File: src/rtl/dq_train_pkg.sv
// Shared types and constants for the DQ read-eye training controller.
// Optional DQ_TRAIN_WIN_REPORT_EN adds a per-lane window length report.
package dq_train_pkg;

    localparam int TAP_W = 5;
    localparam logic [TAP_W-1:0] TAP_MAX = 5'd31;
    localparam logic [7:0] MPR_PATTERN = 8'h55;

    typedef enum logic [3:0] {
        S_IDLE,
        S_LOAD,
        S_SETTLE,
        S_CHECK,
        S_NEXT_TAP,
        S_CTR_LOAD,
        S_CTR_SETTLE,
        S_NEXT_LANE,
        S_DONE
    } state_t;

endpackage

File: src/rtl/dq_win_track.sv
// Run/best passing-window tracker for one lane's tap sweep.
// Strict compare keeps the lowest-start window on ties.
module dq_win_track
    import dq_train_pkg::*;
(
    input  logic             clk_i,
    input  logic             rst_ni,
    input  logic             clr_i,
    input  logic             upd_i,
    input  logic             pass_i,
    input  logic [TAP_W-1:0] tap_i,
    output logic [TAP_W-1:0] best_start_o,
    output logic [5:0]       best_len_o
);

    logic [TAP_W-1:0] run_start_q, run_start_d, run_start_n;
    logic [TAP_W-1:0] best_start_q, best_start_d;
    logic [5:0]       run_len_q, run_len_d, run_len_n;
    logic [5:0]       best_len_q, best_len_d;

    assign run_len_n   = run_len_q + 6'd1;
    assign run_start_n = (run_len_q == 6'd0) ? tap_i : run_start_q;

    always_comb begin
        run_start_d  = run_start_q;
        run_len_d    = run_len_q;
        best_start_d = best_start_q;
        best_len_d   = best_len_q;
        if (clr_i) begin
            run_start_d  = '0;
            run_len_d    = '0;
            best_start_d = '0;
            best_len_d   = '0;
        end else if (upd_i) begin
            if (pass_i) begin
                run_start_d = run_start_n;
                run_len_d   = run_len_n;
                if (run_len_n > best_len_q) begin
                    best_start_d = run_start_n;
                    best_len_d   = run_len_n;
                end
            end else begin
                run_len_d = '0;
            end
        end
    end

    always_ff @(posedge clk_i or negedge rst_ni) begin
        if (!rst_ni) begin
            run_start_q  <= '0;
            run_len_q    <= '0;
            best_start_q <= '0;
            best_len_q   <= '0;
        end else begin
            run_start_q  <= run_start_d;
            run_len_q    <= run_len_d;
            best_start_q <= best_start_d;
            best_len_q   <= best_len_d;
        end
    end

    assign best_start_o = best_start_q;
    assign best_len_o   = best_len_q;

endmodule

File: src/rtl/dq_delay_train.sv
// Per-bit read-eye training: sweeps IDELAY taps per lane, loads window centre.
// Define DQ_TRAIN_WIN_REPORT_EN to add the win_len output.
module dq_delay_train
    import dq_train_pkg::*;
#(
    parameter int         W       = 2,
    parameter int         SETTLE  = 16,
    parameter int         SAMPLES = 64,
    parameter int         MIN_WIN = 4,
    parameter logic [7:0] PATTERN = MPR_PATTERN
) (
    input  logic                 divclk,
    input  logic                 reset_n,
    input  logic                 start,
    input  logic [W*64-1:0]      rd_data,
    output logic [TAP_W-1:0]     cntvaluein,
    output logic [W*8-1:0]       ld,
    output logic                 busy,
    output logic                 done,
    output logic [W*8-1:0]       lane_err,
`ifdef DQ_TRAIN_WIN_REPORT_EN
    output logic [W*8*6-1:0]     win_len,
`endif
    output logic [W*8*TAP_W-1:0] tap_out
);

    localparam int L  = W * 8;
    localparam int LW = (L > 1) ? $clog2(L) : 1;
    localparam logic [7:0]    SETTLE_LAST = 8'(SETTLE - 1);
    localparam logic [7:0]    SAMP_LAST   = 8'(SAMPLES - 1);
    localparam logic [LW-1:0] LANE_LAST   = LW'(L - 1);
    localparam logic [5:0]    MINW        = 6'(MIN_WIN);

    state_t              state_q, state_d;
    logic [LW-1:0]       lane_q, lane_d;
    logic [TAP_W-1:0]    tap_q, tap_d, cv_q, center;
    logic [7:0]          cnt_q, cnt_d, word;
    logic                pass_q, pass_d;
    logic [L-1:0]        err_q, err_d;
    logic [L*TAP_W-1:0]  tapo_q, tapo_d;
    logic [TAP_W-1:0]    best_start;
    logic [5:0]          best_len;
    logic                accept, word_ok, lane_bad;

    assign accept   = start && (state_q == S_IDLE || state_q == S_DONE);
    assign word     = rd_data[{lane_q, 3'b000} +: 8];
    assign word_ok  = (word == PATTERN);
    assign lane_bad = (best_len < MINW);
    assign center   = lane_bad ? '0 : best_start + best_len[5:1];

    dq_win_track u_win (
        .clk_i        (divclk),
        .rst_ni       (reset_n),
        .clr_i        (accept || state_q == S_NEXT_LANE),
        .upd_i        (state_q == S_NEXT_TAP),
        .pass_i       (pass_q),
        .tap_i        (tap_q),
        .best_start_o (best_start),
        .best_len_o   (best_len)
    );

    always_ff @(posedge divclk or negedge reset_n) begin
        if (!reset_n) state_q <= S_IDLE;
        else          state_q <= state_d;
    end

    always_comb begin
        state_d = state_q;
        unique case (state_q)
            S_IDLE, S_DONE: if (start) state_d = S_LOAD;
            S_LOAD:         state_d = S_SETTLE;
            S_SETTLE:       if (cnt_q == SETTLE_LAST) state_d = S_CHECK;
            S_CHECK: begin
                if (!word_ok || cnt_q == SAMP_LAST) state_d = S_NEXT_TAP;
            end
            S_NEXT_TAP: begin
                state_d = (tap_q == TAP_MAX) ? S_CTR_LOAD : S_LOAD;
            end
            S_CTR_LOAD:     state_d = S_CTR_SETTLE;
            S_CTR_SETTLE:   if (cnt_q == SETTLE_LAST) state_d = S_NEXT_LANE;
            S_NEXT_LANE: begin
                state_d = (lane_q == LANE_LAST) ? S_DONE : S_LOAD;
            end
            default:        state_d = S_IDLE;
        endcase
    end

    always_comb begin
        ld         = '0;
        cntvaluein = cv_q;
        busy       = !(state_q == S_IDLE || state_q == S_DONE);
        done       = (state_q == S_DONE);
        if (state_q == S_LOAD) begin
            cntvaluein = tap_q;
            ld[lane_q] = 1'b1;
        end else if (state_q == S_CTR_LOAD) begin
            cntvaluein = center;
            ld[lane_q] = 1'b1;
        end
    end

    assign lane_err = err_q;
    assign tap_out  = tapo_q;

    // cnt_q is shared by both settle waits and the sample run
    always_comb begin
        lane_d = lane_q;
        tap_d  = tap_q;
        cnt_d  = '0;
        pass_d = pass_q;
        err_d  = err_q;
        tapo_d = tapo_q;
        if (accept) begin
            lane_d = '0;
            tap_d  = '0;
            err_d  = '0;
            tapo_d = '0;
        end
        unique case (state_q)
            S_SETTLE, S_CTR_SETTLE: begin
                if (cnt_q != SETTLE_LAST) cnt_d = cnt_q + 8'd1;
            end
            S_CHECK: begin
                pass_d = word_ok;
                if (word_ok && cnt_q != SAMP_LAST) cnt_d = cnt_q + 8'd1;
            end
            S_NEXT_TAP: if (tap_q != TAP_MAX) tap_d = tap_q + 1'b1;
            S_CTR_LOAD: begin
                err_d[lane_q] = lane_bad;
                tapo_d[int'(lane_q)*TAP_W +: TAP_W] = center;
            end
            S_NEXT_LANE: begin
                if (lane_q != LANE_LAST) begin
                    lane_d = lane_q + 1'b1;
                    tap_d  = '0;
                end
            end
            default: ;
        endcase
    end

    always_ff @(posedge divclk or negedge reset_n) begin
        if (!reset_n) begin
            lane_q <= '0;
            tap_q  <= '0;
            cnt_q  <= '0;
            pass_q <= 1'b0;
            err_q  <= '0;
            tapo_q <= '0;
            cv_q   <= '0;
        end else begin
            lane_q <= lane_d;
            tap_q  <= tap_d;
            cnt_q  <= cnt_d;
            pass_q <= pass_d;
            err_q  <= err_d;
            tapo_q <= tapo_d;
            cv_q   <= cntvaluein;
        end
    end

`ifdef DQ_TRAIN_WIN_REPORT_EN
    logic [L*6-1:0] winl_q, winl_d;

    always_comb begin
        winl_d = winl_q;
        if (accept) winl_d = '0;
        if (state_q == S_CTR_LOAD) winl_d[int'(lane_q)*6 +: 6] = best_len;
    end

    always_ff @(posedge divclk or negedge reset_n) begin
        if (!reset_n) winl_q <= '0;
        else          winl_q <= winl_d;
    end

    assign win_len = winl_q;
`endif

endmodule

File: config.mk
export PLATFORM = ihp-sg13g2
export DESIGN_NAME = dq_delay_train
export DESIGN_NICKNAME = d
export VERILOG_FILES = /design/src/rtl/dq_train_pkg.sv /design/src/rtl/dq_win_track.sv /design/src/rtl/dq_delay_train.sv
export SDC_FILE = /design/constraint.sdc
export NUM_CORES = 1
export LEC_CHECK = 0
export ABC_AREA = 1
export ABC_CLOCK_PERIOD_IN_PS = 1550
export CORE_ASPECT_RATIO = 1.25
export CORE_MARGIN = 22
export CORE_UTILIZATION = 63
export DETAILED_ROUTE_END_ITERATION = 16
export DONT_BUFFER_PORTS = 1
export GPL_TIMING_DRIVEN = 0
export PLACE_DENSITY_LB_ADDON = 0.3
export SETUP_SLACK_MARGIN = 0.1
export SYNTH_ARGS = -nofsm -noshare
export SYNTH_HDL_FRONTEND = slang
export SYNTH_SLANG_ARGS = --single-unit
File: constraint.sdc
create_clock -name divclk -period 1.55 [get_ports divclk]
set_input_delay 0.2325 -clock divclk [delete_from_list [all_inputs] [get_ports divclk]]
set_output_delay 0.2325 -clock divclk [all_outputs]
set_load 0.02 [all_outputs]
==> results of run 1 <==
[power by group]
part	internal (mW)	switching, mW
combinational	4.39	4.95
clock	3.10	1.70
sequential	7.04	1.52
total	14.5	8.17
[flip-flops by register name, summed over array words and instances, names as in the netlist]
register	count
tap_out	80
lane_err	16
cnt_q	8
u_win.best_len_o	6
u_win.run_len_q	6
cv_q	5
tap_q	5
u_win.best_start_o	5
u_win.run_start_q	5
lane_q	4
state_q	4
pass_q	1
[stage by stage]
stage / cell area [um2] / setup WS (ns) / total power, mW / cells
2_1_floorplan: 14900 / 0.105 / 11.3 / 1062
3_3_place_gp: 14900 / -0.381 / 12.5 / 1062
3_5_place_dp: 15200 / -0.673 / 12.9 / 1100
4_1_cts: 19000 / -0.301 / 19.3 / 1270
5_1_grt: 21200 / -0.653 / 23.1 / 1357
6_report: 21200 / -0.535 / 22.7 / 1357
[kinds of logic (layout without fill, tap and decap cells)]
| group | Yosys count | in the layout | synth area share |
|---|---|---|---|
| flops | 145 | 145 | 0.476 |
| buf+inv | 174 | 469 | 0.0934 |
| simple gates | 587 | 587 | 0.325 |
| mux | 5 | 5 | 0.00607 |
| compound gates | 139 | 139 | 0.0879 |
| xor+xnor | 12 | 12 | 0.0117 |
[Yosys cell counts (all sizes together)]
library cell,n,share of area
dfrbpq,145,0.48
mux2,5,0.0061
xor2,3,0.0029
nor3,42,0.031
and2,4,0.0024
inv,123,0.049
nand3,98,0.060
or2,1,0.00061
a22oi,7,0.0051
nor2,142,0.075
nand4,6,0.0044
o21ai,105,0.064
nand3b,1,0.00085
xnor2,9,0.0087
a21oi,19,0.012
nand2b,4,0.0024
nor4,1,0.00073
a21o,5,0.0043
nor2b,9,0.0060
nand2,279,0.14
buf,51,0.045
a221oi,3,0.0029
[per-layer routing]
metal | track usage | vias up
Metal4 | 0.0436 | 70
Metal2 | 0.427 | 5021
Metal3 | 0.211 | 1634
Metal1 | - | 4086
Metal5 | 0.000178 | -
[path summary, 6_finish.rpt]
check | startpoint | to | cells after the start
hold / removal | reset_n | u_win.best_len_o[2]$_DFFE_PN0P_ | 0
setup reg to reg | lane_q[0]$_DFF_PN0_ | state_q[2]$_DFFE_PN0P_ | 19
setup / recovery | u_win.best_len_o[2]$_DFFE_PN0P_ | cntvaluein[4] | 12
hold reg to reg | cnt_q[0]$_DFF_PN0_ | cnt_q[0]$_DFF_PN0_ | 1
max in group asynchronous | reset_n | tap_q[4]$_DFF_PN0_ | 0
min in group divclk | start | state_q[1]$_DFFE_PN0P_ | 2
[critical path, cell delays in order, from the launching register on]
cell      delay, ns
dfrbpq_2       0.19
buf_8          0.08
xnor2_1        0.17
nor2_2         0.10
a21oi_2        0.11
a21oi_2        0.11
nand2_2        0.07
nand2_2        0.06
nand2b_1       0.06
nand3_1        0.08
buf_2          0.11
and2_1         0.09
nor3_2         0.25
[area by class of cell]
class | count | area (um2) | share of cell area
clock buffer | 49 | 1500 | 0.0711
timing repair buffer | 231 | 3410 | 0.161
inverter | 123 | 829 | 0.0392
buffer | 51 | 1220 | 0.0578
multi-input combinational | 743 | 6990 | 0.331
sequential | 145 | 7110 | 0.336
clock inverter | 15 | 81.6 | 0.00386
[what timing repair did]
action | in CTS | in global routing
gates resized for setup | 242 | 191
setup buffers | 106 | 87
setup endpoints to repair | 147 | 158
pin swaps | 70 | 118
gates cloned | 0 | 0
==> results.yml, run 1 <==
pwr:
  p_leak_nw: 430
  ir_drop_v: 0.0126
  powerDensity_mw_per_mm2: 1070
logic_synthesis:
  ys_ff_latch: 145
  synth_fp_nets: 1193
  ys_warn_count: 1
  syn_area_per_cell_um2: 14.1
  synthCells: 1062
  synthesis.area_mm2: 0.0149
  seq_area_frac_synth: 0.476
  yosys.cell_types.count: 34
detailed_routing:
  drtPass1Iterations: 5
  highest_layer: "Metal5"
  wirelength_um: 64700
  routed-wl-metal3_um: 24000
  metal4_length_um: 14700
  wl_metal2_um: 25800
  num_vias: 10800
  wl_per_cell_um: 47.7
  avgViaCountPerCell: 7.97
  drtIter0Drc: 1842
  drc: 0
  ant_nets: 0
min_path:
  hp-class: "input port to async pin"
die:
  die_y_um: 216
  num_rows: 45
  start_util: 0.640
  fp.dieW_um: 182
  taps: 0
  pin_count: 250
  dieArea_mm2: 0.0393
  core_area_mm2: 0.0234
cells_and_area:
  final_common_cell: "nand2_1"
  nNetsFinal: 1475
  antennaDiodeCount: 0
  postLayoutCoreUtil: 0.906
  area_growth_pct: 41.6
  drive_gt1_frac: 0.325
  final_cell_mix: "195 x nand2_1, 140 x dfrbpq_1, 123 x buf_1"
  fillers: 400
sta:
  finalCritPeriodShare: 1.35
  fin_crit_ns: 2.09
  fin_ws_ns: -0.535
  grt_setup_unrepaired: "true"
  fmax_mhz: 480
  drv_fanout: 1
  hold_violations: 38
  skew_ns: 0.0133
  worst_pin_slew_ns: 0.532
  hold_ws_ns: -0.0307
  finalSetupViolations: 123
  finalSetupTns_ns: -21.04
  timing.slew.headroom: 0.788
  report.final.slew_viol_count: 0
cts:
  cts_hold_buffers: 0
  clock_latency_ns: 0.38
  cts_root_buf: "buf_8"
  cts_tree: "built"
  clock_path_buffers: 3
  htreeDepth: 5
  cts_sinks: 145
  cts_buffers: 49
  clk_pin_slew_ns: 0.03
worst_setup_path:
  cp_data_required_time_ns: 1.32
  cp_max_fo: 3
  startpoint_type: "flop"
  critPathKind: "flop to output pin"
  endpoint_kind: "output pin"
  crit_arrival_ns: 1.85
  rrSetupSlack_ns: -0.44
placement:
  gp_congestion: 0.675
  dp_hpwl_um: 30500
  io_buffer_count: 0
global_route:
  grt_overflow: 0
  grt_pass1_vias: 8550
  grt_max_degree: 146
  grt.total_usage: 0.163
  antenna_found_initial: 0
  grt_pass1_wl_um: 70900
status:
  status: "finished, violations left"
  violations: "negative hold slack, max-fanout violations, negative setup slack"
flow_run:
  maxCapViolations: 0
Note: power is estimated with default switching activity, not from simulation.
==> run 2, diff against run 1 <==
Settings changed: ABC_AREA 1 to unset.
==> results.yml, run 2 <==
detailed_routing:
  ant_nets: 0
  drtIter0Drc: 1426
  metal4_length_um: 13100
  wl_metal2_um: 24400
  num_vias: 9832
  routed-wl-metal3_um: 20000
  wl_per_cell_um: 52.1
  drc: 0
  avgViaCountPerCell: 8.84
  wirelength_um: 58000
  drtPass1Iterations: 7
cts:
  cts_root_buf: "buf_8"
  cts_tree: "built"
  clk_pin_slew_ns: 0.03
  clock_path_buffers: 3
  cts_hold_buffers: 0
  cts_buffers: 49
  clock_latency_ns: 0.38
  htreeDepth: 5
  cts_sinks: 145
worst_setup_path:
  cp_data_required_time_ns: 1.32
  slowest_stage: "a221oi_1"
  critical-path-top-delay-family: "compound AO/OA/AOI/OAI gates"
  rrSetupSlack_ns: -0.32
  cp_cell_sequence: "buf_8, a21o_1, a221oi_1, o21ai_1, a21oi_1, o21ai_1, buf_4, a221oi_1"
  r2r_end: "tap_out[74]$_DFF_PN0_"
  startpoint_type: "flop"
  endpoint_kind: "output pin"
  crit_arrival_ns: 1.95
  critPathKind: "flop to output pin"
  rr_startpoint: "u_win.best_len_o[1]$_DFFE_PN0P_"
  cp_max_fo: 4
  rr_worst_depth: 12
  cp_slowest_stage_delay_ns: 0.45
  critPathBufInv: 2
die:
  start_util: 0.645
  dieArea_mm2: 0.0372
  pin_count: 250
  taps: 0
  core_area_mm2: 0.0216
  die_y_um: 210
  num_rows: 43
  fp.dieW_um: 177
status:
  violations: "negative hold slack, max-fanout violations, negative setup slack"
  status: "finished, violations left"
cells_and_area:
  antennaDiodeCount: 0
  area_growth_pct: 38.5
  nNetsFinal: 1230
  largest_register_ffs: 80
  register_area_mm2: 0.00712
  drive_gt1_frac: 0.271
  fillers: 392
  final-instance-count-excl-fill: 1112
  final_cell_mix: "138 x o21ai_1, 138 x dfrbpq_1, 136 x buf_1"
  multi_input_area_mm2: 0.00622
logic_synthesis:
  yosysMostFrequentCell: "dfrbpq_1"
  ys_warn_count: 1
  synth_ff_type: "dfrbpq_1"
  seq_area_frac_synth: 0.510
  yosysTopAreaCellShare: 0.510
  yosys.cell_types.count: 37
  ys_ff_latch: 145
  synth.area.mux_share: 0.0430
  synth_top_area_cell: "dfrbpq_1"
  synth_compound_area_frac: 0.138
  synth_comb_area_leader: "simple AND/OR/NAND/NOR gates"
  synthCells: 826
  synth-simple-area-share: 0.221
  synth_fp_nets: 957
  synth_xor_area_frac: 0.0219
  synthTopCellsByArea: "dfrbpq_1 51%, o21ai_1 9.0%, nand3_1 7.7%"
  syn_area_per_cell_um2: 16.9
  synth_commonest_cells: "145 x dfrbpq_1, 138 x o21ai_1, 118 x nand3_1"
  synthesis.area_mm2: 0.0139
sta:
  skew_ns: 0.0241
  fin_ws_ns: -0.637
  report.final.slew_viol_count: 0
  timing.slew.headroom: 0.785
  hold_violations: 11
  finalCritPeriodShare: 1.41
  fin_crit_ns: 2.19
  finalSetupViolations: 128
  hold_ws_ns: -0.0329
  fmax_mhz: 457
  worst_pin_slew_ns: 0.539
  finalSetupTns_ns: -20.00
  grt_setup_unrepaired: "true"
  drv_fanout: 1
global_route:
  grt.total_usage: 0.163
  grt_pass1_wl_um: 67000
  grt_pass1_vias: 7925
  grt_max_degree: 146
  antenna_found_initial: 0
  grt_overflow: 0
min_path:
  hp-class: "input port to async pin"
pwr:
  ir_drop_v: 0.00810
  p_leak_nw: 404
  powerDensity_mw_per_mm2: 853
placement:
  dp_hpwl_um: 28900
  placed_cells: 882
  gp_congestion: 0.561
  io_buffer_count: 0
flow_run:
  maxCapViolations: 0
-- run 2: cell count changes in the layout (fill, tap and decap cells not counted), sizes merged, moves of 17 or more --
cell / delta
and2: +17
inv: -106
nand2: -222
nand3: +20
nor2: -88
nor3: -31
o21ai: +33
-- run 2: worst reg2reg max path: stages (launching register included) --
cell      delay (ns)
dfrbpq_1        0.18
buf_8           0.08
a21o_1          0.13
a221oi_1        0.28
o21ai_1         0.16
a21oi_1         0.11
o21ai_1         0.08
buf_4           0.09
buf_1           0.09
buf_8           0.10
buf_8           0.08
buf_8           0.09
o21ai_1         0.20
-- run 2: repair_timing --
action	4_1_cts	5_1_grt
setup endpoints to repair	164	162
pin swaps	57	87
setup buffers	83	83
hold endpoints to repair	0	0
resized for setup	189	160
-- run 2: per-layer routing --
layer / share of wire / global-route usage / vias up
Metal5: 0.0065 / 0 / -
Metal4: 0.23 / 0.0438 / 70
Metal3: 0.35 / 0.204 / 1434
Metal2: 0.42 / 0.435 / 4680
Metal1: - / - / 3648
-- run 2: through the flow --
step	hold slack [ns]	power (mW)	setup WS, ns	cell area (um2)	util
after detailed placement	0.303	9.22	-0.692	14300	0.664
after global placement	0.292	8.93	-0.198	13900	0.645
after floorplan	0.272	8.22	0.105	13900	-
after CTS	0.00540	14.9	-0.486	17700	0.818
final	-0.0329	16.5	-0.637	19300	0.893
after global routing	-0.0366	16.7	-0.753	19300	0.893
-- run 2: logic make-up after synthesis --
logic type	count (synthesis)
XOR/XNOR	21
AO/OA/AOI/OAI	203
buffers and inverters	93
multiplexers	22
AND/OR/NAND/NOR	342
flip-flops	145
-- run 2: layout make-up --
cell class / count / share of cell area
plain buffers: 76 / 0.0657
clock buffers: 49 / 0.0779
clock inverters: 15 / 0.00423
inverters: 17 / 0.00554
multi-input cells: 588 / 0.322
flip-flops and latches: 145 / 0.369
repair buffers: 222 / 0.156
-- run 2: where the power goes --
part           switching, mW  total [mW]  internal, mW
clock                   1.59        4.68          3.09
sequential             0.487        6.30          5.81
combinational           2.93        5.49          2.56
total                   5.01        16.5          11.5
-- run 2: how the worst max path moves through the flow --
| stage | startpoint | to | slack (ns) | cells after the start |
|---|---|---|---|---|
| floorplan | u_win.best_len_o[1]$_DFFE_PN0P_ | cntvaluein[4] | 0.11 | 8 |
| global placement | u_win.best_len_o[1]$_DFFE_PN0P_ | cv_q[4]$_DFF_PN0_ | -0.20 | 8 |
| detailed placement | lane_q[0]$_DFF_PN0_ | state_q[2]$_DFFE_PN0P_ | -0.69 | 13 |
| CTS | u_win.best_len_o[1]$_DFFE_PN0P_ | cntvaluein[4] | -0.49 | 8 |
| global route | u_win.best_len_o[1]$_DFFE_PN0P_ | cntvaluein[4] | -0.75 | 8 |
| finish | u_win.best_len_o[1]$_DFFE_PN0P_ | cntvaluein[4] | -0.64 | 8 |
==> run 3, diff against run 2 <==
Settings changed: SETUP_SLACK_MARGIN 0.1 to 0.02.
==> results.yml, run 3 (synthesis results as in run 2) <==
status:
  status: "finished, violations left"
  violations: "negative hold slack, max-fanout violations, negative setup slack"
worst_setup_path:
  critPathKind: "flop to output pin"
  critical-path-top-delay-family: "compound AO/OA/AOI/OAI gates"
  rrSetupSlack_ns: -0.32
  cp_data_required_time_ns: 1.32
  slowest_stage: "a221oi_1"
  critPathBufInv: 2
  cp_cell_sequence: "a21o_1, a221oi_1, buf_2, o21ai_1, and3_1, o21ai_1, buf_4, a221oi_1"
  startpoint_type: "flop"
  rr_worst_depth: 8
  cp.depth: 8
  cp_slowest_stage_delay_ns: 0.48
  cp_max_fo: 5
  crit_arrival_ns: 1.95
  endpoint_kind: "output pin"
pwr:
  power_switching_mw: 4.78
  ir_drop_v: 0.0171
  p_seq_frac: 0.400
  p_sw_frac: 0.303
  p_comb_frac: 0.304
  p_clk_frac: 0.296
  powerDensity_mw_per_mm2: 854
  power.total_mw: 15.8
  p_leak_nw: 429
  p_int_mw: 11.0
cells_and_area:
  final_area_mm2: 0.0185
  area_growth_pct: 32.6
  drive_gt1_frac: 0.250
  postLayoutCoreUtil: 0.855
  nNetsFinal: 1191
  final-instance-count-excl-fill: 1073
  final_cell_mix: "138 x o21ai_1, 133 x dfrbpq_1, 129 x buf_1"
  largest_register_ffs: 80
  antennaDiodeCount: 0
  final_common_cell: "o21ai_1"
detailed_routing:
  metal4_length_um: 10300
  avgViaCountPerCell: 8.62
  drc: 0
  num_vias: 9246
  drtPass1Iterations: 5
  drtIter0Drc: 1288
  wl_per_cell_um: 49.9
  routed-wl-metal3_um: 19100
  ant_nets: 0
  wirelength_um: 53600
  wl_metal2_um: 23700
sta:
  hold_violations: 6
  finalSetupTns_ns: -11.37
  skew_ns: 0.0221
  worst_pin_slew_ns: 0.563
  finalCritPeriodShare: 1.41
  hold_ws_ns: -0.0165
  finalSetupViolations: 103
  fmax_mhz: 457
  report.final.slew_viol_count: 0
  fin_crit_ns: 2.19
  grt_setup_unrepaired: "true"
  fin_ws_ns: -0.637
  drv_fanout: 1
  timing.slew.headroom: 0.775
cts:
  cts_tree: "built"
  cts_sinks: 145
  cts_root_buf: "buf_8"
  cts_buffers: 49
  clock_path_buffers: 3
  clk_pin_slew_ns: 0.03
  clock_latency_ns: 0.39
  htreeDepth: 5
global_route:
  antenna_found_initial: 1
  grt_overflow: 0
  grt_pass1_wl_um: 62000
  grt_pass1_vias: 7644
  grt_max_degree: 146
  grt.total_usage: 0.150
min_path:
  hp-class: "input port to async pin"
placement:
  dp_hpwl_um: 29000
  gp_congestion: 0.542
  place_area_mm2: 0.0143
  io_buffer_count: 0
  pre_cts_slack_ns: -0.674
  placed_cells: 882
die:
  die_y_um: 210
  pin_count: 250
  num_rows: 43
  core_area_mm2: 0.0216
  taps: 0
  dieArea_mm2: 0.0372
  start_util: 0.645
  fp.dieW_um: 177
flow_run:
  maxCapViolations: 0
## run 3: changes by cell type in the layout (fill, tap and decap cells not counted), moves of 5 or more
cell	before	now
buf_8	95	77
buf_1	136	129
buf_16	38	33
buf_2	55	50
buf_4	23	18
dfrbpq_1	138	133
dfrbpq_2	7	12
## run 3: worst paths after layout
kind / start / end
max: u_win.best_start_o[0]$_DFFE_PN0P_ / cntvaluein[4]
min: reset_n / u_win.best_len_o[2]$_DFFE_PN0P_
max reg2reg: u_win.best_start_o[0]$_DFFE_PN0P_ / cv_q[4]$_DFF_PN0_
min reg2reg: cnt_q[0]$_DFF_PN0_ / cnt_q[0]$_DFF_PN0_
max in group asynchronous: reset_n / tap_out[33]$_DFF_PN0_
min in group divclk: start / lane_q[3]$_DFF_PN0_
## run 3: power groups by stage
stage / logic [mW] / clock network, mW / registers [mW]
6_report: 4.80 / 4.67 / 6.31
5_1_grt: 4.94 / 4.79 / 6.34
4_1_cts: 3.71 / 4.46 / 6.27
3_5_place_dp: 2.95 / 0 / 6.27
3_3_place_gp: 2.68 / 0 / 6.24
2_1_floorplan: 2.07 / 0 / 6.14
## run 3: timing repair
action | 4_1_cts | 5_1_grt
hold endpoints to repair | 1 | 0
setup buffers | 57 | 87
hold buffers | 1 | 0
gates resized for setup | 138 | 145
pin swaps | 48 | 66
setup endpoints to repair | 164 | 146
## run 3: metal layers
metal | track usage | share of wire
Metal2 | 0.396 | 0.44
Metal3 | 0.197 | 0.36
Metal5 | 0.00181 | 0.0088
Metal4 | 0.0289 | 0.19
## run 3: area by class of cell
class,count,area [um2]
Buffer,63,887
Clock buffer,49,1500
Clock inverter,15,81.6
Fill cell,468,3120
Inverter,17,109
Multi-Input combinational cell,588,6190
Sequential cell,145,7130
Timing Repair Buffer,196,2590
## run 3: worst register-to-register path, stage by stage, from the launching register on
cell and delay [ns]:
dfrbpq_2 0.22, a21o_1 0.15, a221oi_1 0.10, buf_2 0.12
o21ai_1 0.14, and3_1 0.17, o21ai_1 0.10, buf_4 0.10
a221oi_1 0.48
